===== config.mk =====
export PLATFORM = asap7
export DESIGN_NAME = ecc_scrubber
export DESIGN_NICKNAME = d
export VERILOG_FILES = /design/src/rtl/ecc_scrubber_pkg.sv /design/src/rtl/ecc_scrubber_sat_counter.sv /design/src/rtl/ecc_scrubber.sv
export SDC_FILE = /design/constraint.sdc
export NUM_CORES = 1
export LEC_CHECK = 0
export ABC_AREA = 1
export BUFFER_PORTS_ARGS = -buffer_cell BUFx2_ASAP7_75t_R
export CELL_PAD_IN_SITES_DETAIL_PLACEMENT = 1
export CELL_PAD_IN_SITES_GLOBAL_PLACEMENT = 2
export CORE_UTILIZATION = 34
export CORNER = TC
export CTS_BUF_LIST = BUFx16f_ASAP7_75t_R
export DETAILED_ROUTE_END_ITERATION = 10
export GPL_ROUTABILITY_DRIVEN = 0
export PLACE_DENSITY = 0.92
export SLEW_MARGIN = 30
export SYNTH_ARGS = -nofsm -noshare
export SYNTH_HDL_FRONTEND = slang
export SYNTH_SLANG_ARGS = --single-unit

===== constraint.sdc =====
# times in ps, capacitances in fF
create_clock -name clk -period 330 [get_ports clk]
set_clock_uncertainty 15 [all_clocks]
set_input_delay 82.5 -clock clk [delete_from_list [all_inputs] [get_ports clk]]
set_output_delay 82.5 -clock clk [all_outputs]
set_load 5 [all_outputs]

===== src/rtl/ecc_scrubber_pkg.sv =====
// Shared types and helpers for the ECC scrubber: FSM state encoding, default
// widths and a width-agnostic saturating increment.
package ecc_scrubber_pkg;

   localparam int DEF_ADDR_WIDTH = 13;
   localparam int DEF_DATA_WIDTH = 39;

   typedef enum logic [2:0] {
      S_IDLE,
      S_READ,
      S_CHECK,
      S_WRITE,
      S_NEXT
   } state_e;

   // Increment v as a w-bit quantity, holding at all-ones instead of wrapping.
   function automatic logic [63:0] sat_inc(input logic [63:0] v, input int w);
      logic [63:0] max_v;
      max_v = {64{1'b1}} >> (64 - w);
      return (v >= max_v) ? v : v + 64'd1;
   endfunction

endpackage


===== src/rtl/ecc_scrubber_sat_counter.sv =====
// Saturating event counter: counts inc pulses and sticks at all-ones.
module sat_counter
   import ecc_scrubber_pkg::*;
#(
   parameter int COUNT_WIDTH = 16
) (
   input  logic                   clk,
   input  logic                   rst,
   input  logic                   inc,
   output logic [COUNT_WIDTH-1:0] value
);

   logic [COUNT_WIDTH-1:0] cnt_q, cnt_d;

   always_comb begin
      cnt_d = cnt_q;
      if (inc) cnt_d = COUNT_WIDTH'(sat_inc(64'(cnt_q), COUNT_WIDTH));
   end

   always_ff @(posedge clk) begin
      if (rst) cnt_q <= '0;
      else     cnt_q <= cnt_d;
   end

   assign value = cnt_q;

endmodule


===== src/rtl/ecc_scrubber.sv =====
// Background ECC scrubber: walks every memory word, writes back codewords the
// external decoder can correct, and counts/logs the ones it cannot.
module ecc_scrubber
   import ecc_scrubber_pkg::*;
#(
   parameter int ADDR_WIDTH     = DEF_ADDR_WIDTH,
   parameter int DATA_WIDTH     = DEF_DATA_WIDTH,
   parameter int DEPTH          = 8192,
   parameter int INTERVAL_WIDTH = 16,
   parameter int COUNT_WIDTH    = 16
) (
   input  logic                      clk,
   input  logic                      rst,
   input  logic                      enable,
   input  logic [INTERVAL_WIDTH-1:0] interval,
   output logic                      mem_req,
   input  logic                      mem_gnt,
   output logic                      mem_clk_en,
   output logic [ADDR_WIDTH-1:0]     mem_addr,
   output logic                      mem_write_en,
   output logic [DATA_WIDTH-1:0]     mem_write_data,
   input  logic [DATA_WIDTH-1:0]     mem_read_data,
   output logic [DATA_WIDTH-1:0]     dec_codeword,
   input  logic [DATA_WIDTH-1:0]     dec_corrected,
   input  logic                      dec_error,
   input  logic                      dec_uncorrectable,
   output logic [COUNT_WIDTH-1:0]    corrected_count,
   output logic [COUNT_WIDTH-1:0]    uncorrectable_count,
   output logic [ADDR_WIDTH-1:0]     last_error_addr,
   output logic                      err_pulse,
   output logic                      pass_done
);

   localparam logic [ADDR_WIDTH-1:0] LAST_ADDR = ADDR_WIDTH'(DEPTH - 1);

   state_e                    state_q;
   logic                      eval_q;
   logic [ADDR_WIDTH-1:0]     addr_q;
   logic [ADDR_WIDTH-1:0]     last_err_q;
   logic [INTERVAL_WIDTH-1:0] ivl_q;
   logic [DATA_WIDTH-1:0]     codeword_q;
   logic [DATA_WIDTH-1:0]     wdata_q;
   logic                      err_pulse_q;
   logic                      pass_done_q;
   logic                      corr_inc;
   logic                      uncorr_inc;

   // CHECK spans two cycles: eval_q=0 captures read data, eval_q=1 judges the decoder.
   always_ff @(posedge clk) begin
      if (rst) begin
         state_q     <= S_IDLE;
         eval_q      <= 1'b0;
         addr_q      <= '0;
         ivl_q       <= '0;
         codeword_q  <= '0;
         wdata_q     <= '0;
         last_err_q  <= '0;
         err_pulse_q <= 1'b0;
         pass_done_q <= 1'b0;
      end else begin
         err_pulse_q <= 1'b0;
         pass_done_q <= 1'b0;
         case (state_q)
            S_IDLE: begin
               if (!enable) begin
                  ivl_q <= '0;
               end else if (ivl_q >= interval) begin
                  ivl_q   <= '0;
                  state_q <= S_READ;
               end else begin
                  ivl_q <= ivl_q + 1'b1;
               end
            end
            S_READ: begin
               if (mem_gnt) begin
                  eval_q  <= 1'b0;
                  state_q <= S_CHECK;
               end
            end
            S_CHECK: begin
               if (!eval_q) begin
                  codeword_q <= mem_read_data;
                  eval_q     <= 1'b1;
               end else begin
                  eval_q <= 1'b0;
                  if (dec_uncorrectable) begin
                     last_err_q  <= addr_q;
                     err_pulse_q <= 1'b1;
                     state_q     <= S_NEXT;
                  end else if (dec_error) begin
                     wdata_q <= dec_corrected;
                     state_q <= S_WRITE;
                  end else begin
                     state_q <= S_NEXT;
                  end
               end
            end
            S_WRITE: begin
               if (mem_gnt) state_q <= S_NEXT;
            end
            S_NEXT: begin
               if (addr_q == LAST_ADDR) begin
                  addr_q      <= '0;
                  pass_done_q <= 1'b1;
               end else begin
                  addr_q <= addr_q + 1'b1;
               end
               state_q <= S_IDLE;
            end
            default: state_q <= S_IDLE;
         endcase
      end
   end

   // Strobes are also gated by rst so a write cannot land on the reset edge itself.
   assign mem_req        = (state_q == S_READ) || (state_q == S_CHECK) || (state_q == S_WRITE);
   assign mem_clk_en     = ((state_q == S_READ) || (state_q == S_WRITE)) && mem_gnt && !rst;
   assign mem_write_en   = (state_q == S_WRITE) && mem_gnt && !rst;
   assign mem_addr       = addr_q;
   assign mem_write_data = wdata_q;
   assign dec_codeword   = codeword_q;
   assign last_error_addr = last_err_q;
   assign err_pulse      = err_pulse_q;
   assign pass_done      = pass_done_q;

   assign corr_inc   = (state_q == S_WRITE) && mem_gnt;
   assign uncorr_inc = (state_q == S_CHECK) && eval_q && dec_uncorrectable;

   sat_counter #(.COUNT_WIDTH(COUNT_WIDTH)) u_corr_cnt (
      .clk   (clk),
      .rst   (rst),
      .inc   (corr_inc),
      .value (corrected_count)
   );

   sat_counter #(.COUNT_WIDTH(COUNT_WIDTH)) u_uncorr_cnt (
      .clk   (clk),
      .rst   (rst),
      .inc   (uncorr_inc),
      .value (uncorrectable_count)
   );

endmodule


===== asap7_excerpts/config.mk =====
# From asap7/config.mk (excerpt)
# A value set with ?= is a default, which the design's own settings replace.
export DONT_USE_CELLS          = *x1p*_ASAP7* *xp*_ASAP7*
export DONT_USE_CELLS          += SDF* ICG*
export PLACE_DENSITY ?= 0.60
export MIN_ROUTING_LAYER       ?= M2
export MIN_CLK_ROUTING_LAYER   ?= M4
export MAX_ROUTING_LAYER       ?= M7

===== asap7_excerpts/tech.lef =====
# From asap7/lef/asap7_tech_1x_201209.lef (excerpt)
LAYER M2
  TYPE ROUTING ;
  DIRECTION HORIZONTAL ;
  WIDTH 0.018 ;
  PITCH 0.045 0.036 ;
END M2
LAYER M3
  TYPE ROUTING ;
  DIRECTION VERTICAL ;
  PITCH 0.036 ;
  WIDTH 0.018 ;
END M3
LAYER M4
  TYPE ROUTING ;
  DIRECTION HORIZONTAL ;
  PITCH 0.048 ;
  WIDTH 0.024 ;
END M4
LAYER M5
  TYPE ROUTING ;
  DIRECTION VERTICAL ;
  PITCH 0.048 ;
  WIDTH 0.024 ;
END M5
LAYER M6
  TYPE ROUTING ;
  DIRECTION HORIZONTAL ;
  PITCH 0.064 ;
  WIDTH 0.032 ;
END M6
LAYER M7
  TYPE ROUTING ;
  DIRECTION VERTICAL ;
  PITCH 0.064 ;
  WIDTH 0.032 ;
  TYPE ROUTING ;
  DIRECTION VERTICAL ;
END M7
# From asap7/lef/asap7sc7p5t_28_R_1x_220121a.lef (excerpt)
SITE asap7sc7p5t
  CLASS CORE ;
  SIZE 0.054 BY 0.270 ;
END asap7sc7p5t

===== asap7_excerpts/setRC.tcl =====
# From asap7/setRC.tcl (excerpt)
# Resistance in kohm and capacitance in fF, per um of wire. Final timing uses extracted values instead.
set_layer_rc -layer M2 -resistance 4.62311E-02 -capacitance 1.84542E-01
set_layer_rc -layer M3 -resistance 3.63251E-02 -capacitance 1.53955E-01
set_layer_rc -layer M4 -resistance 2.03083E-02 -capacitance 1.89434E-01
set_layer_rc -layer M5 -resistance 1.93005E-02 -capacitance 1.71593E-01
set_layer_rc -layer M6 -resistance 1.18619E-02 -capacitance 1.76146E-01
set_layer_rc -layer M7 -resistance 1.25311E-02 -capacitance 1.47030E-01
set_wire_rc -signal -resistance 3.23151E-02 -capacitance 1.73323E-01
set_wire_rc -clock -resistance 5.13971E-02 -capacitance 1.44549E-01

===== asap7_excerpts/cells.lib =====
/* Parts of the Liberty data used for synthesis and timing (excerpt, values as in the source). It
   holds, for a selection of cell families, the type with the most total area after synthesis. It
   also covers part of the worst setup path after layout. Delay tables are given for some arcs of
   that path. All files have the units and conditions of the first. Other cells, attributes and
   tables are omitted. */
/* asap7/lib/NLDM/asap7sc7p5t_INVBUF_RVT_TT_nldm_220122.lib.gz */
library (asap7sc7p5t_INVBUF_RVT_TT_nldm_211120) {
  delay_model : table_lookup;
  capacitive_load_unit (1,ff);
  leakage_power_unit : "1pW";
  time_unit : "1ps";
  voltage_unit : "1V";
  nom_temperature : 25;
  nom_voltage : 0.7;
  operating_conditions (PVT_0P7V_25C) {
    process : 1;
    temperature : 25;
    voltage : 0.7;
  }
  lu_table_template (delay_template_7x7_x1) {
    variable_1 : input_net_transition;
    variable_2 : total_output_net_capacitance;
  }
  cell (BUFx3_ASAP7_75t_R) {
    area : 0.08748;
    pin (Y) {
      direction : output;
      function : "A";
      timing () {
        related_pin : "A";
        timing_sense : positive_unate;
        timing_type : combinational;
        cell_fall (delay_template_7x7_x1) {
          index_1 ("5, 10, 20, 40, 80, 160, 320");
          index_2 ("1.44, 2.88, 5.76, 11.52, 23.04, 46.08, 92.16");
          values ( \
            "16.6395, 18.8667, 22.6254, 29.2754, 41.9648, 67.0208, 116.975", \
            "18.3329, 20.5664, 24.3236, 30.9962, 43.6936, 68.7655, 118.733", \
            "22.0225, 24.2364, 27.9728, 34.4761, 47.1618, 72.2073, 122.171", \
            "28.2286, 30.5576, 34.4179, 41.1153, 53.6814, 78.6843, 128.637", \
            "36.802, 39.3076, 43.3931, 50.3196, 63.009, 88.0221, 137.98", \
            "48.5232, 51.374, 55.7983, 62.9923, 75.8811, 100.929, 150.946", \
            "64.3952, 67.6884, 72.6856, 80.5673, 93.6845, 118.575, 168.232" \
          );
        }
      }
    }
    pin (A) {
      direction : input;
      capacitance : 0.62959;
      rise_capacitance : 0.62959;
      fall_capacitance : 0.629566;
    }
  }
}
/* asap7/lib/NLDM/asap7sc7p5t_OA_RVT_TT_nldm_211120.lib.gz */
library (asap7sc7p5t_OA_RVT_TT_nldm_211120) {
  cell (OA211x2_ASAP7_75t_R) {
    area : 0.11664;
    leakage_power () {
      value : 158.446;
    }
    pin (Y) {
      direction : output;
      function : "(A1 * B * C) + (A2 * B * C)";
    }
    pin (A1) {
      direction : input;
      capacitance : 0.488092;
      rise_capacitance : 0.483123;
      fall_capacitance : 0.488092;
    }
    pin (A2) {
      direction : input;
      capacitance : 0.516908;
      rise_capacitance : 0.516651;
      fall_capacitance : 0.516908;
    }
    pin (B) {
      direction : input;
      capacitance : 0.393812;
      rise_capacitance : 0.393812;
      fall_capacitance : 0.387549;
    }
    pin (C) {
      direction : input;
      capacitance : 0.404454;
      rise_capacitance : 0.404454;
      fall_capacitance : 0.395856;
    }
  }
}
/* asap7/lib/NLDM/asap7sc7p5t_SEQ_RVT_TT_nldm_220123.lib */
library (asap7sc7p5t_SEQ_RVT_TT_nldm_220123) {
  lu_table_template (delay_template_7x7) {
    variable_1 : input_net_transition;
    variable_2 : total_output_net_capacitance;
  }
  cell (DFFHQNx1_ASAP7_75t_R) {
    area : 0.2916;
    leakage_power () {
      value : 229.737;
    }
    pin (QN) {
      direction : output;
      function : "IQN";
    }
    pin (CLK) {
      direction : input;
      capacitance : 0.474736;
      rise_capacitance : 0.474467;
      fall_capacitance : 0.474736;
    }
    pin (D) {
      direction : input;
      capacitance : 0.558822;
      rise_capacitance : 0.558822;
      fall_capacitance : 0.555706;
    }
    ff (IQN,IQNN) {
      clocked_on : "CLK";
      next_state : "!D";
    }
  }
  cell (DFFHQNx2_ASAP7_75t_R) {
    area : 0.30618;
    pin (QN) {
      direction : output;
      function : "IQN";
      timing () {
        related_pin : "CLK";
        timing_sense : non_unate;
        timing_type : rising_edge;
        cell_fall (delay_template_7x7) {
          index_1 ("5, 10, 20, 40, 80, 160, 320");
          index_2 ("1.44, 2.88, 5.76, 11.52, 23.04, 46.08, 92.16");
          values ( \
            "56.9558, 62.9899, 72.3888, 86.116, 108.148, 147.468, 223.07", \
            "58.7106, 64.7409, 74.138, 87.8668, 109.908, 149.25, 224.819", \
            "62.0202, 68.0518, 77.445, 91.1746, 113.219, 152.559, 228.128", \
            "67.6857, 73.7106, 83.1076, 96.8401, 118.874, 158.205, 233.794", \
            "75.4957, 81.5261, 90.9239, 104.661, 126.75, 166.058, 241.624", \
            "85.8979, 91.923, 101.313, 115.049, 137.086, 176.45, 252.002", \
            "99.8237, 105.834, 115.222, 128.96, 151.034, 190.395, 266.077" \
          );
        }
      }
    }
    pin (CLK) {
      direction : input;
      capacitance : 0.474859;
      rise_capacitance : 0.474859;
      fall_capacitance : 0.474516;
    }
    pin (D) {
      direction : input;
      capacitance : 0.559029;
      rise_capacitance : 0.559029;
      fall_capacitance : 0.555874;
    }
    ff (IQN,IQNN) {
      clocked_on : "CLK";
      next_state : "!D";
    }
  }
}
/* asap7/lib/NLDM/asap7sc7p5t_SIMPLE_RVT_TT_nldm_211120.lib.gz */
library (asap7sc7p5t_SIMPLE_RVT_TT_nldm_211120) {
  cell (NAND2x1_ASAP7_75t_R) {
    area : 0.08748;
    leakage_power () {
      value : 91.2355;
    }
    pin (Y) {
      direction : output;
      function : "(!A) + (!B)";
    }
    pin (A) {
      direction : input;
      capacitance : 0.990183;
      rise_capacitance : 0.990183;
      fall_capacitance : 0.953971;
    }
    pin (B) {
      direction : input;
      capacitance : 0.990331;
      rise_capacitance : 0.988843;
      fall_capacitance : 0.990331;
    }
  }
}

# Use of the excerpt's cells after synthesis
[synth_cells_by_type]
columns = ["lib_cell", "n", "total_area_um2"]
rows = [
  ["DFFHQNx1", 158, 46.073],
  ["NAND2x1", 131, 11.460],
  ["OA211x2", 80, 9.331],
  ["BUFx3", 5, 0.437],
  ["other types (33)", 522, 46.000],
  ["total", 896, 113.301],
]

# Cell delays on the worst setup path of the routed design
# Loads are pin plus wire capacitance. Wire resistance can move a delay away from a plain table lookup.
[layout_launch]
path_type = "flip-flop to output port"
launch_clk_at_ps = 59.3
[layout_path_arcs]
columns = ["lib_cell", "pins", "edges", "input_wire_delay_ps", "input_transition_ps", "fanout", "load_fF", "arc_delay_ps"]
rows = [
  ["DFFHQNx2", "CLK to QN", "rise to fall", 0.0, 11.7, 2, 2.45, 63.4],
  ["BUFx3", "A to Y", "fall to fall", 0.1, 28.4, 2, 2.08, 25.5],
  ["NOR2x1", "A to Y", "fall to rise", 0.4, 10.3, 4, 2.78, 19.1],
  ["AND3x1", "C to Y", "rise to rise", 0.4, 32.0, 1, 1.71, 32.7],
  ["BUFx3", "A to Y", "rise to rise", 0.4, 21.7, 1, 5.25, 26.4],
]
[layout_path_end]
arrival_ps = 228.2
t_required_ps = 232.5
path_slack_ps = 4.3

==> summary.log <==
qor: pwr.power.density 9750 nW/um^2
qor: clock_network.clk_pin_slew_worst_paths 14 ps
qor: route.detail_route.wirelength.m2 1110 um
qor: final_layout.layout.cells.non_filler 1295
qor: die.ios 241
qor: global_route.grtUsageTotal 7.69%
qor: pwr.comb_power_share 9.1%
qor: yosys.synth-warning-count 1
qor: die.std_cell_rows 67
qor: route.detailroute.via_count 8166
qor: yosys.synth-async-reset-ratio 0%
qor: route.route.antenna.remaining_nets 0
qor: pwr.power.share.clock 48.4%
qor: yosys.mappedNetlistArea 113 um^2
qor: yosys.post_synth_num_cell_types 37
qor: clock_network.insertion_delay 61 ps
qor: yosys.synthesis.nets 996
qor: route.drc_errors 0
qor: route.vias_per_cell 6.31
qor: global_route.grt_max_degree 71
qor: final_layout.final_cell_mix 238 x BUFx2, 171 x INVx1, 157 x DFFHQNx1
qor: setup_path.cp_slowest_cell DFFHQNx2
qor: pwr.int_power 1.05 mW
qor: global_route.grt-ovfl-total 0
qor: setup_path.timing.critical_path.from_type register
qor: pwr.switching_power_of_the_nets 337 uW
qor: global_route.grt_use_m3 14.1%
qor: setup_path.critPathTopFamily flip-flops
qor: final_layout.area_delta_synth_final 25.6%
qor: place.dpl.hpwl 2010 um
qor: yosys.avg_synthesized_cell_area 0.126 um^2
qor: worst_hold_path.hold_path_class in2reg
qor: final_layout.drive_above_1_share 43.0%
qor: timing.share_of_the_clock_period_used_by_the_worst_path 98.7%
qor: die.die-height 20.3 um
qor: yosys.ys.flop_type DFFHQNx1
qor: final_layout.layout.filler_cells 2145
qor: timing.rsz_0062_raised_after_global_routing yes
qor: die.die_width 20.3 um
qor: global_route.first_global_vias 7953
qor: die.core_region_area 329 um^2
qor: pwr.power.static_leakage 145 nW
qor: timing.tightest_slew 135 ps
qor: yosys.synth_cells 896
qor: die.design.die.area 410 um^2
qor: yosys.synth_seq_area_share 40.7%
qor: setup_path.worst-endpoint-required 233 ps
qor: clock_network.ctsRootBufferMaster BUFx16f
qor: route.number_of_drc_violations_after_detailed_routing_iteration_0 72
qor: timing.fmax 3.07 GHz
qor: pwr.sequentialPowerShare 42.5%
qor: route.drt-pass1-iter-count 3
qor: setup_path.critical_path.endpoint_type output port
qor: clock_network.tritoncts.num_buffers 17
qor: place.place.port_buffers 240
qor: setup_path.cpPeakStageDelay 63 ps
qor: global_route.fraction_of_m2_tracks_used_by_global_routing 17.9%
qor: status.run_status finished clean
qor: global_route.grt_use_m4 3.33%
qor: clock_network.cts_tree done
qor: clock_network.ctsHoldBuffers 0
qor: place.standard_cell_area_after_detailed_placement 134 um^2
qor: timing.min_period 326 ps
qor: place.numPlacedInstances 1258
qor: setup_path.critical_path_peak_fanout 4
qor: route.m3_length 1140 um
qor: pwr.vdd.ir_drop.worst 4640 uV
qor: die.floorplan.initialDensity 34.4%
qor: setup_path.timing.setup.critical_path_class reg2out
qor: final_layout.antenna_cells_inserted 0
qor: final_layout.mostFrequentLayoutCell BUFx2
qor: route.post_drt_wl_per_cell 2.00 um
qor: timing.timing_hold_violations_final 0
qor: setup_path.critPathMostFrequentCell BUFx3
qor: setup_path.critical_path_arrival 228 ps
qor: clock_network.clock_sink_count 158
qor: clock_network.clock_tree.htree_level_count 4
qor: timing.max-slew-margin-rel 57.7%
qor: global_route.busiest_layer M2
qor: route.route.m4.wl 250 um
qor: route.routed_wl 2590 um
qor: final_layout.layout.cell_area.non_filler 142 um^2
qor: setup_path.worstPathBufferInverterCount 2
qor: global_route.grt_first_pass_wirelength 4050 um
qor: yosys.postSynthRegisterBits 158
qor: setup_path.worstPathCellList BUFx3 -> NOR2x1 -> AND3x1 -> BUFx3
qor: timing.timing.final.max_slew_violations 0
qor: job.maxCapViolations 0
qor: setup_path.ff2ff_setup_slack 6 ps
qor: timing.setup-violations-final 0
qor: final_layout.num-nets-final 1248
qor: clock_network.clock_path_buffers 2
qor: pwr.p_sw_share 24.3%
cells in the mapped netlist, types with 2 or more instances:
library cell,instances,area (um^2)
AND2x2,14,1.22
AND3x1,26,2.27
AO21x1,15,1.31
AO22x1,4,0.525
AOI211x1,2,0.350
AOI21x1,43,5.02
BUFx12f,2,0.525
BUFx2,31,2.26
BUFx3,5,0.437
DFFHQNx1,158,46.1
INVx1,170,7.44
INVx2,7,0.408
NAND2x1,131,11.5
NAND2x2,5,0.729
NAND3x1,9,1.44
NAND3x2,2,0.583
NOR2x1,56,4.90
NOR2x2,16,2.33
NOR3x1,13,2.08
NOR3x2,2,0.583
OA211x2,80,9.33
OA21x2,40,4.08
OAI21x1,21,2.45
OR2x2,5,0.437
OR3x1,9,0.787
OR4x1,3,0.306
XOR2x2,17,2.73
routing by layer:
metal / vias to the layer above / part of all wire (%)
M7: - / 0
M6: 0 / 0
M5: 0 / 3.6
M4: 116 / 9.7
M3: 376 / 44
M2: 4322 / 43
M1: 3352 / -
worst reg2reg max path, stage delays in order (launching register included):
cell      delay [ps]
DFFHQNx2          60
BUFx3             23
BUFx3             22
AND3x1            35
AND3x2            41
NAND2x2           15
BUFx10            33
NAND2x1           34
OA211x2           29
final cells by class:
class | instances | area (um^2) | share of cell area, %
Clock buffer | 19 | 6.09 | 4.28
Multi-Input combinational cell | 520 | 55.9 | 39.3
Timing Repair Buffer | 272 | 21.0 | 14.8
Sequential cell | 158 | 46.1 | 32.4
Inverter | 179 | 8.02 | 5.64
Tap cell | 134 | 3.91 | 2.75
Clock inverter | 13 | 1.25 | 0.881
what timing repair did:
| action | 4_1_cts | 5_1_grt |
|---|---|---|
| hold endpoints to repair | 0 | 0 |
| gates resized for setup | 6 | 1 |
| pin swaps | 0 | 2 |
| endpoints found under the setup margin | 2 | 15 |
| setup buffers | 3 | 2 |
sequential cells by signal (all words and copies together) (netlist names):
register            cells
mem_addr               13
u_uncorr_cnt.value     16
eval_q                  1
pass_done               1
err_pulse               1
mem_write_data         39
dec_codeword           39
u_corr_cnt.value       16
last_error_addr        13
state_q                 3
ivl_q                  16
kinds of logic after synthesis:
group,Yosys count,synth area share (%)
AO/OA/AOI/OAI,206,20.5
XOR/XNOR,17,2.41
adder cells (fa/ha/maj),1,0.116
buffers and inverters,218,10.0
flip-flops,158,40.7
AND/OR/NAND/NOR,296,26.3
power by group through the flow:
stage / sequential, mW / combinational [mW] / clock, mW
global placement: 0.606 / 0.121 / 0
finish: 0.589 / 0.127 / 0.672
floorplan: 0.604 / 0.0864 / 0
CTS: 0.589 / 0.127 / 0.682
detailed placement: 0.606 / 0.122 / 0
global route: 0.588 / 0.133 / 0.700
metrics by stage:
step,TNS [ps],setup slack (ps),utilization [%],total power [mW],hold WS (ps)
after floorplan,0,20.0,-,0.690,36.4
after global placement,0,6.18,40.8,0.726,37.6
after detailed placement,0,0.460,40.8,0.727,38.3
after CTS,0,0.522,43.1,1.40,33.7
after global routing,-1.95,-1.95,43.2,1.42,34.1
final,0,4.33,43.2,1.39,36.9
path summary, 6_finish.rpt:
check | cells after the start | startpoint | end
hold / removal | 2 | mem_read_data[24] | dec_codeword[24]
setup / recovery | 4 | state_q[0] | mem_clk_en
hold reg to reg | 1 | mem_addr[3] | mem_addr[3]
setup reg to reg | 8 | state_q[0] | mem_write_data[24]
(Power assumes the default switching activity.)
